**src/rtl/btb_pkg.sv**
```systemverilog
// btb_pkg: shared helpers for the branch target buffer.
//   btb_clog2    - ceiling log2 used to size the index field
//   btb_idx_w    - index width for a given table depth
//   btb_tag_w    - tag width left after the word offset and index bits
//   btb_cnt_*    - saturating direction counter constants (max, weakly
//                  taken, weakly not taken) for a given counter width
package btb_pkg;

  function automatic int btb_clog2(input int value);
    int r;
    r = 0;
    while ((1 << r) < value) begin
      r = r + 1;
    end
    return r;
  endfunction

  function automatic int btb_idx_w(input int entries);
    return btb_clog2(entries);
  endfunction

  // Two low PC bits are the byte offset within a word and carry no information.
  function automatic int btb_tag_w(input int addr_w, input int entries);
    return addr_w - 2 - btb_idx_w(entries);
  endfunction

  function automatic int btb_cnt_max(input int cnt_w);
    return (1 << cnt_w) - 1;
  endfunction

  function automatic int btb_cnt_weak_t(input int cnt_w);
    return 1 << (cnt_w - 1);
  endfunction

  function automatic int btb_cnt_weak_nt(input int cnt_w);
    return (1 << (cnt_w - 1)) - 1;
  endfunction

endpackage

```
**src/rtl/btb_sat_counter.sv**
```systemverilog
// btb_sat_counter: next value of a CNT_W-bit saturating up/down counter.
//   cnt_i  - current counter value
//   inc_i  - 1: count up (saturate at max), 0: count down (saturate at 0)
//   cnt_o  - next counter value
module btb_sat_counter
  import btb_pkg::*;
#(
  parameter int CNT_W = 2
) (
  input  logic [CNT_W-1:0] cnt_i,
  input  logic             inc_i,
  output logic [CNT_W-1:0] cnt_o
);

  localparam logic [CNT_W-1:0] CNT_MAX = CNT_W'(btb_cnt_max(CNT_W));

  always_comb begin
    cnt_o = cnt_i;
    if (inc_i) begin
      if (cnt_i != CNT_MAX) cnt_o = cnt_i + CNT_W'(1);
    end else begin
      if (cnt_i != '0) cnt_o = cnt_i - CNT_W'(1);
    end
  end

endmodule

```
**src/rtl/branch_predict_btb.sv**
```systemverilog
// branch_predict_btb: direct-mapped branch target buffer for the IF stage.
//   CLK, RESET          - clock, synchronous active-high reset
//   IF_PC               - fetch PC; IF_Hit / IF_Predict_Taken / IF_Next_PC
//                         are combinational functions of it and the table
//   Update_*            - resolved branch from ID, written at the clock edge
//   Flush_All           - clears every valid bit at the next edge
//   Stat_Updates        - count of Update_Valid cycles (wraps)
//   Stat_Mispredicts    - count of updates with Taken != Predicted (wraps)
module branch_predict_btb
  import btb_pkg::*;
#(
  parameter int ENTRIES = 16,
  parameter int ADDR_W  = 32,
  parameter int CNT_W   = 2,
  parameter int STAT_W  = 16
) (
  input  logic              CLK,
  input  logic              RESET,
  input  logic [ADDR_W-1:0] IF_PC,
  output logic              IF_Hit,
  output logic              IF_Predict_Taken,
  output logic [ADDR_W-1:0] IF_Next_PC,
  input  logic              Update_Valid,
  input  logic [ADDR_W-1:0] Update_PC,
  input  logic              Update_Taken,
  input  logic              Update_Predicted,
  input  logic [ADDR_W-1:0] Update_Target,
  input  logic              Flush_All,
  output logic [STAT_W-1:0] Stat_Updates,
  output logic [STAT_W-1:0] Stat_Mispredicts
);

  localparam int IDX_W = btb_idx_w(ENTRIES);
  localparam int TAG_W = btb_tag_w(ADDR_W, ENTRIES);

  localparam logic [CNT_W-1:0] CNT_WEAK_T  = CNT_W'(btb_cnt_weak_t(CNT_W));
  localparam logic [CNT_W-1:0] CNT_WEAK_NT = CNT_W'(btb_cnt_weak_nt(CNT_W));

  typedef struct packed {
    logic              valid;
    logic [TAG_W-1:0]  tag;
    logic [ADDR_W-1:0] target;
    logic [CNT_W-1:0]  cnt;
  } btb_entry_t;

  localparam btb_entry_t RESET_ENTRY = '{
    valid:  1'b0,
    tag:    '0,
    target: '0,
    cnt:    CNT_WEAK_NT
  };

  btb_entry_t table_q [ENTRIES];
  btb_entry_t table_d [ENTRIES];

  logic [STAT_W-1:0] stat_upd_q, stat_upd_d;
  logic [STAT_W-1:0] stat_mis_q, stat_mis_d;

  // Byte-offset bits never take part in indexing or tag compare.
  logic [3:0] unused_pc_bits;
  assign unused_pc_bits = {IF_PC[1:0], Update_PC[1:0]};

  // ---------------- Lookup ----------------
  logic [IDX_W-1:0] if_idx;
  logic [TAG_W-1:0] if_tag;

  assign if_idx = IF_PC[IDX_W+1:2];
  assign if_tag = IF_PC[ADDR_W-1:IDX_W+2];

  // Reads table_q only: an update to the same index this cycle is not
  // visible until the following cycle.
  assign IF_Hit           = table_q[if_idx].valid && (table_q[if_idx].tag == if_tag);
  assign IF_Predict_Taken = IF_Hit && table_q[if_idx].cnt[CNT_W-1];
  assign IF_Next_PC       = IF_Predict_Taken ? table_q[if_idx].target
                                             : IF_PC + ADDR_W'(4);

  // ---------------- Update ----------------
  logic [IDX_W-1:0] upd_idx;
  logic [TAG_W-1:0] upd_tag;
  logic             upd_hit;
  logic [CNT_W-1:0] upd_cnt_next;

  assign upd_idx = Update_PC[IDX_W+1:2];
  assign upd_tag = Update_PC[ADDR_W-1:IDX_W+2];
  assign upd_hit = table_q[upd_idx].valid && (table_q[upd_idx].tag == upd_tag);

  btb_sat_counter #(
    .CNT_W (CNT_W)
  ) u_sat_counter (
    .cnt_i (table_q[upd_idx].cnt),
    .inc_i (Update_Taken),
    .cnt_o (upd_cnt_next)
  );

  always_comb begin
    table_d = table_q;
    if (Flush_All) begin
      // Flush wins over a same-cycle update; counters and targets survive.
      for (int i = 0; i < ENTRIES; i++) begin
        table_d[i].valid = 1'b0;
      end
    end else if (Update_Valid) begin
      if (upd_hit) begin
        table_d[upd_idx].cnt = upd_cnt_next;
        if (Update_Taken) table_d[upd_idx].target = Update_Target;
      end else if (Update_Taken) begin
        // Allocate or replace the aliasing entry, starting weakly taken.
        table_d[upd_idx] = '{
          valid:  1'b1,
          tag:    upd_tag,
          target: Update_Target,
          cnt:    CNT_WEAK_T
        };
      end
    end
  end

  // Statistics count every presented update, even one discarded by a flush.
  always_comb begin
    stat_upd_d = stat_upd_q;
    stat_mis_d = stat_mis_q;
    if (Update_Valid) begin
      stat_upd_d = stat_upd_q + STAT_W'(1);
      if (Update_Taken != Update_Predicted) stat_mis_d = stat_mis_q + STAT_W'(1);
    end
  end

  genvar gi;
  generate
    for (gi = 0; gi < ENTRIES; gi++) begin : g_entry
      always_ff @(posedge CLK) begin
        if (RESET) table_q[gi] <= RESET_ENTRY;
        else       table_q[gi] <= table_d[gi];
      end
    end
  endgenerate

  always_ff @(posedge CLK) begin
    if (RESET) begin
      stat_upd_q <= '0;
      stat_mis_q <= '0;
    end else begin
      stat_upd_q <= stat_upd_d;
      stat_mis_q <= stat_mis_d;
    end
  end

  assign Stat_Updates     = stat_upd_q;
  assign Stat_Mispredicts = stat_mis_q;

endmodule

```
**config.mk**
```make
export PLATFORM = ihp-sg13g2
export DESIGN_NAME = branch_predict_btb
export DESIGN_NICKNAME = d
export VERILOG_FILES = /design/src/rtl/btb_pkg.sv /design/src/rtl/btb_sat_counter.sv /design/src/rtl/branch_predict_btb.sv
export SDC_FILE = /design/constraint.sdc
export NUM_CORES = 2
export LEC_CHECK = 0
export ABC_AREA = 1
export BUFFER_PORTS_ARGS = -buffer_cell sg13g2_buf_4
export CORE_ASPECT_RATIO = 1.4
export CORE_MARGIN = 22
export CORE_UTILIZATION = 55
export CTS_BUF_LIST = sg13g2_buf_16
export CTS_CLUSTER_DIAMETER = 60
export DETAILED_ROUTE_END_ITERATION = 16
export PLACE_DENSITY = 0.82
export SLEW_MARGIN = 20
export SYNTH_ARGS = -nofsm -noshare
export SYNTH_HDL_FRONTEND = slang
export SYNTH_SLANG_ARGS = --single-unit
```
**constraint.sdc**
```tcl
create_clock -name CLK -period 6.1 [get_ports CLK]
set_clock_uncertainty 0.15 [all_clocks]
set_input_delay 0 -clock CLK [delete_from_list [all_inputs] [get_ports CLK]]
set_output_delay 0 -clock CLK [all_outputs]
set_load 0.1 [all_outputs]
```
# [Yosys cells after proc, flatten, opt, wreduce, memory -nomap -nowiden]
# Index checks and enable logic that the tools add are counted.
[totals] reg_bits=1008 in_bits=102 out_inout_bits=66 word_cells=113
[classes] muxes=22 bitwise=3 magnitude_cmp=3 reduce_logical=10 n_addsub=5 n_eq_ne=4
[op_table] operator="$bwmux 976" count=3
[op_table] operator="$mux 976" count=3
[op_table] operator="$demux 61 s4" count=3
[op_table] operator="$bmux 61 s4" count=2
[op_table] operator="$mux 61" count=5
[op_table] operator="$eq 26x26->1" count=2
[op_table] operator="$mux 34" count=1
[op_table] operator="$add 16x1->16 const B" count=2
[op_table] operator="$add 32x3->32 const B" count=1
[op_table] operator="$mux 32" count=1
[op_table] operator="$ge 5x5->1 const B" count=2
[op_table] operator="$not 4->5" count=2
[op_table] operator="$mux 2" count=4
[op_table] operator="$lt 5x1->1 const B" count=1
[op_table] operator="$logic_and 1x1->1" count=4
[op_table] operator="$reduce_and 2->1" count=2
[op_table] operator="$reduce_bool 2->1" count=2
[op_table] operator="$reduce_and 3->1" count=1
[op_table] operator="$add 2x1->2 const B" count=1
[op_table] operator="$ne 2x2->1 const B" count=1
[op_table] operator="$reduce_or 2->1" count=1
[op_table] operator="$sub 2x1->2 const B" count=1
[op_table] operator="$ne 1x1->1" count=1
[op_table] operator="$not 1->1" count=1

# [Logic depth before layout (Yosys ltp)]
[logic_depth] ltp_word=11 ltp_mapped=33

# [By module]
# From an unflattened synthesis, not the netlist that was laid out.
[unflattened] cells_unflattened=6802 area_unflattened_um2=97972.2
[by_module_without_submodules] module="branch_predict_btb" cells_each=6794 seq_area_each_um2=49380.7 area_per_inst_um2=97905.0 instances=1
[by_module_without_submodules] module="btb_sat_counter" cells_each=8 seq_area_each_um2=0.0 area_per_inst_um2=67.1 instances=1

# [Worst setup path before layout]
# Ideal clock, no wire load.
[synth_path] path_kind="input-to-output" startpoint="input port IF_PC[3]" endpoint="output port IF_Next_PC[10]" path_slack_ps=2875 cell_stages=18 arrival_ps=3075 n_path_buf=7 path_cell_list="buf_8 nand2_2 inv_1 buf_2 buf_1 buf_2 a221oi_1 or3_1 nand2_1 nand4_1 nor4_1 nand4_1 nor2_1 nand2_1 buf_1 buf_2 buf_1 o21ai_1"
[synth_between] elab_chain_len=8 word_cells_on_any_way=9 classes_between="add/sub (1); eq/ne (1); mux (4); bitwise (1); reduce/logical (2)"
[synth_rtl] item="start, declared" line_no="branch_predict_btb.sv:19" text="input logic [ADDR_W-1:0] IF_PC,"
[synth_rtl] item="$not 4->5 (implied by the code) *" line_no="branch_predict_btb.sv:72" text="assign IF_Hit = table_q[if_idx].valid && (table_q[if_idx].tag == if_tag);"
[synth_rtl] item="$bmux 61 s4 *" line_no="branch_predict_btb.sv:72"
[synth_rtl] item="$mux 61 (implied by the code) * (2 in series)" line_no="branch_predict_btb.sv:74" text="assign IF_Next_PC = IF_Predict_Taken ? table_q[if_idx].target"
[synth_rtl] item="$eq 26x26->1" line_no="branch_predict_btb.sv:72"
[synth_rtl] item="$logic_and 1x1->1 *" line_no="branch_predict_btb.sv:72"
[synth_rtl] item="named net IF_Hit" line_no="branch_predict_btb.sv:20" text="output logic IF_Hit,"
[synth_rtl] item="$logic_and 1x1->1 *" line_no="branch_predict_btb.sv:73" text="assign IF_Predict_Taken = IF_Hit && table_q[if_idx].cnt[CNT_W-1];"
[synth_rtl] item="$mux 32 *" line_no="branch_predict_btb.sv:74"
[synth_rtl] item="end, declared" line_no="branch_predict_btb.sv:22" text="output logic [ADDR_W-1:0] IF_Next_PC,"
# Mark *: on every way through the listed nets, which the timed path passes. The rest lies on a longest branch. The select of a mux whose other input is x is not followed.

# [Worst setup path after layout]
[layout_path] startpoint="input port IF_PC[5]" endpoint="output port IF_Next_PC[29]"
[layout_between] elab_chain_len=8 word_cells_on_any_way=9 classes_between="add/sub (1); eq/ne (1); mux (4); bitwise (1); reduce/logical (2)"
[layout_rtl] item="$not 4->5 (implied by the code)" line_no="branch_predict_btb.sv:72, branch_predict_btb.sv:73, branch_predict_btb.sv:74"
[layout_rtl] item="$bmux 61 s4" line_no="branch_predict_btb.sv:72, branch_predict_btb.sv:73, branch_predict_btb.sv:74"
[layout_rtl] item="$mux 61 (implied by the code) (2 in series)" line_no="branch_predict_btb.sv:74"
[layout_rtl] item="$eq 26x26->1" line_no="branch_predict_btb.sv:72"
[layout_rtl] item="$logic_and 1x1->1" line_no="branch_predict_btb.sv:72"
[layout_rtl] item="$logic_and 1x1->1" line_no="branch_predict_btb.sv:73"
[layout_rtl] item="$mux 32 *" line_no="branch_predict_btb.sv:74"
# Mark *: on every way between the ends. The rest lies on a longest branch, timed or not. The select of a mux whose other input is x is not followed.

==> impl_metrics.toml <==
[yosys]
synth_cell_types = 36
synth_seq_cells = 1008
ys.flop_type = "dfrbpq_1"
syn_area_um2 = 98250
synth_area_per_cell_um2 = 14.44
netlist_instances = 6803
ys_warn_count = 1
seq_area_frac_synth = 0.5027

[die]
die_h_um = 544.1
rows = 132
ioPinCount = 168
die_x_um = 401.2
die-area_um2 = 218300
initial_core_util = 0.5514
tap_cells = 0
core_um2 = 178200

[worst_setup_path]
rr_worst_depth = 16
start_kind = "input port"
r2r_start = "table_q[833]$_SDFFE_PP0P_"
critical_path_arrival_ns = 4.63
path_max_fanout = 8
critPathRequiredTime_ns = 5.95
cp-end-kind = "primary output"
regToRegSetupSlack_ns = 2.54
worstSetupPathType = "input port to primary output"
r2r-end = "table_q[296]$_SDFFE_PP0P_"

[power_and_ir_drop]
pwr_density_cell_nw_per_um2 = 139.5
power_frac_comb = 0.059
total_power_w = 0.01653
leakage_nw = 4503
p_sw_w = 0.002889
ir_worst_vdd_mv = 6.685
switching_share = 0.1748
clkPwrFrac = 0.395
intPower_w = 0.01364
power_frac_seq = 0.546

[placed_design]
hpwl_mm = 202.9
portBuffers = 165
place_area_um2 = 108400
place_congestion = 0.6054
post-place-ws_ns = 1.620

[finish]
fin_area_um2 = 118500
drive_gt1_frac = 0.04481
final_nets = 8544
layout_commonest_cell = "a21oi_1"
area_delta_synth_final_pct = 20.58
fillers = 8346
final_cell_mix = "1326 x a21oi_1, 1245 x o21ai_1, 1031 x inv_1"

[detailed_routing]
ant_nets = 0
routed_wl_mm = 266.4
drt-wirelength-per-cell_um = 31.49
viasPerCell = 6.706
dr.pass1.iters = 5
dr.first_iter.drc_count = 6174
num_vias = 56740
drc_errors = 0

[timing]
hold_viol_final = 0
fin_crit_ns = 4.778
slew_headroom = 0.5391
slew_violations = 0
rsz0062_at_grt = "no"
worstMarginPinSlew_ns = 1.156
timing.fmax_mhz = 209.3
post-route-period-util = 0.7832
fin_tns_setup_ns = 0
drv_fanout = 1
setup_ws_ns = 1.322
setup_violations = 0

[global_route]
grt_usage = 0.1545
antenna_found_initial = 10
grt_pass1_wl_mm = 392.6
grt_pass1_vias = 51740
grt_start_max_net_pins = 17
overflow = 0

[flow_run]
cap_violations = 0

[clock_network]
clk_pin_slew_worst_paths_ns = 0.02
cts_tree = "built"
cts_buffers = 179
clock_sinks = 1008
cts_root_buf = "buf_16"
h-tree-depth = 5
clkLatencyLatePin_ns = 0.42
clk_path_buf_depth = 4

[status]
violations = "max-fanout violations"
status = "finished, violations left"

[hold_path]
worstHoldStart = "Update_PC[16]"
worstHoldEndpoint = "table_q[288]$_SDFFE_PP0P_"
hold_depth = 4
hold_class = "input port to flop"
==> synth_stat cells (all sizes together), types with 2 or more instances <==
cell,count,area [um2]
nand3,219,1987
a21oi,1326,12030
nor4,25,272.2
nand2b,27,244.9
or4,2,29.03
xor2,3,43.55
xnor2,12,174.2
nor3,66,627.8
dfrbpq,1008,49380
a221oi,86,1248
a22oi,372,4036
nor2b,27,255.8
or3,3,38.10
a21o,14,177.8
o21ai,1245,11290
and3,8,101.6
nand2,378,2758
buf,712,6042
nor2,209,1524
and2,3,27.22
nand4,17,185.1
inv,1030,5623
nand3b,8,101.6
==> kinds of logic after synthesis <==
| kind of cell | synth area share |
|---|---|
| DFF | 0.5027 |
| other | 0.00007388 |
| xor gates and xnor gates | 0.002216 |
| buffers and inverters | 0.1187 |
| AOI/OAI and AO/OA | 0.2930 |
| and+or+nand+nor | 0.08323 |
==> power groups by stage <==
stage / registers (W) / logic, W / clock network, W
6_report: 0.00902 / 0.000982 / 0.00652
5_1_grt: 0.00902 / 0.00106 / 0.00673
4_1_cts: 0.00902 / 0.000943 / 0.00649
3_5_place_dp: 0.00909 / 0.000889 / 0
3_3_place_gp: 0.00909 / 0.000872 / 0
2_1_floorplan: 0.00909 / 0.000566 / 0
==> sequential cells by signal, indices dropped and copies added (netlist names) <==
register and flops:
table_q 976, Stat_Mispredicts 16, Stat_Updates 16
==> metrics by stage <==
stage          instances  hold WS [ns]    util
2_1_floorplan       7810       0.03785       -
3_3_place_gp        8162       0.01784  0.6086
3_5_place_dp        8162       0.02463  0.6086
4_1_cts             8457      0.001783  0.6647
5_1_grt             8461      0.008524  0.6649
6_report            8461       0.06320  0.6649
==> per-layer routing <==
layer	track usage	vias to the layer above	routed length [um]
Metal4	0.03225	169	39470
Metal3	0.2152	4488	104200
Metal5	0.001826	-	1818
Metal1	-	26200	-
Metal2	0.3892	25890	120900
==> cell type report <==
class	count	area, um2	share of cell area
multi-input cells	4052	37190	0.3139
flip-flops and latches	1008	49380	0.4168
repair buffers	1163	10550	0.08903
tie cells	1008	7316	0.06175
inverters	1030	5623	0.04746
diodes	4	21.77	0.0001838
clock inverters	13	87.09	0.0007351
clock buffers	183	8301	0.07007
==> timing repair <==
action	in CTS	in global routing
endpoints found under the hold margin	912	0
resized for setup	0	0
setup buffers	0	0
hold buffers	99	0
==> worst max-delay path by stage <==
stage	slack, ns	end	cells after the start	from
3_3_place_gp	1.64	IF_Next_PC[30]	17	IF_PC[5]
4_1_cts	1.59	IF_Next_PC[30]	17	IF_PC[5]
5_1_grt	1.24	IF_Next_PC[29]	17	IF_PC[5]
2_1_floorplan	2.87	IF_Next_PC[10]	18	IF_PC[3]
6_report	1.32	IF_Next_PC[29]	17	IF_PC[5]
3_5_place_dp	1.62	IF_Next_PC[30]	17	IF_PC[5]
==> critical path, stage by stage <==
cell and delay, ns:
buf_4 0.08, buf_1 0.30, nand2_2 0.43, nor2_2 0.31, nand4_1 0.45, nor3_2 0.25, nand4_1 0.52, nor3_2 0.25
nand4_1 0.28, nor3_2 0.21, nand4_1 0.45, nor3_2 0.27, nand2_2 0.14, o21ai_1 0.12, nand3b_1 0.19, nand2_1 0.15
buf_4 0.21
No activity file was read; power rests on OpenSTA's default activity.
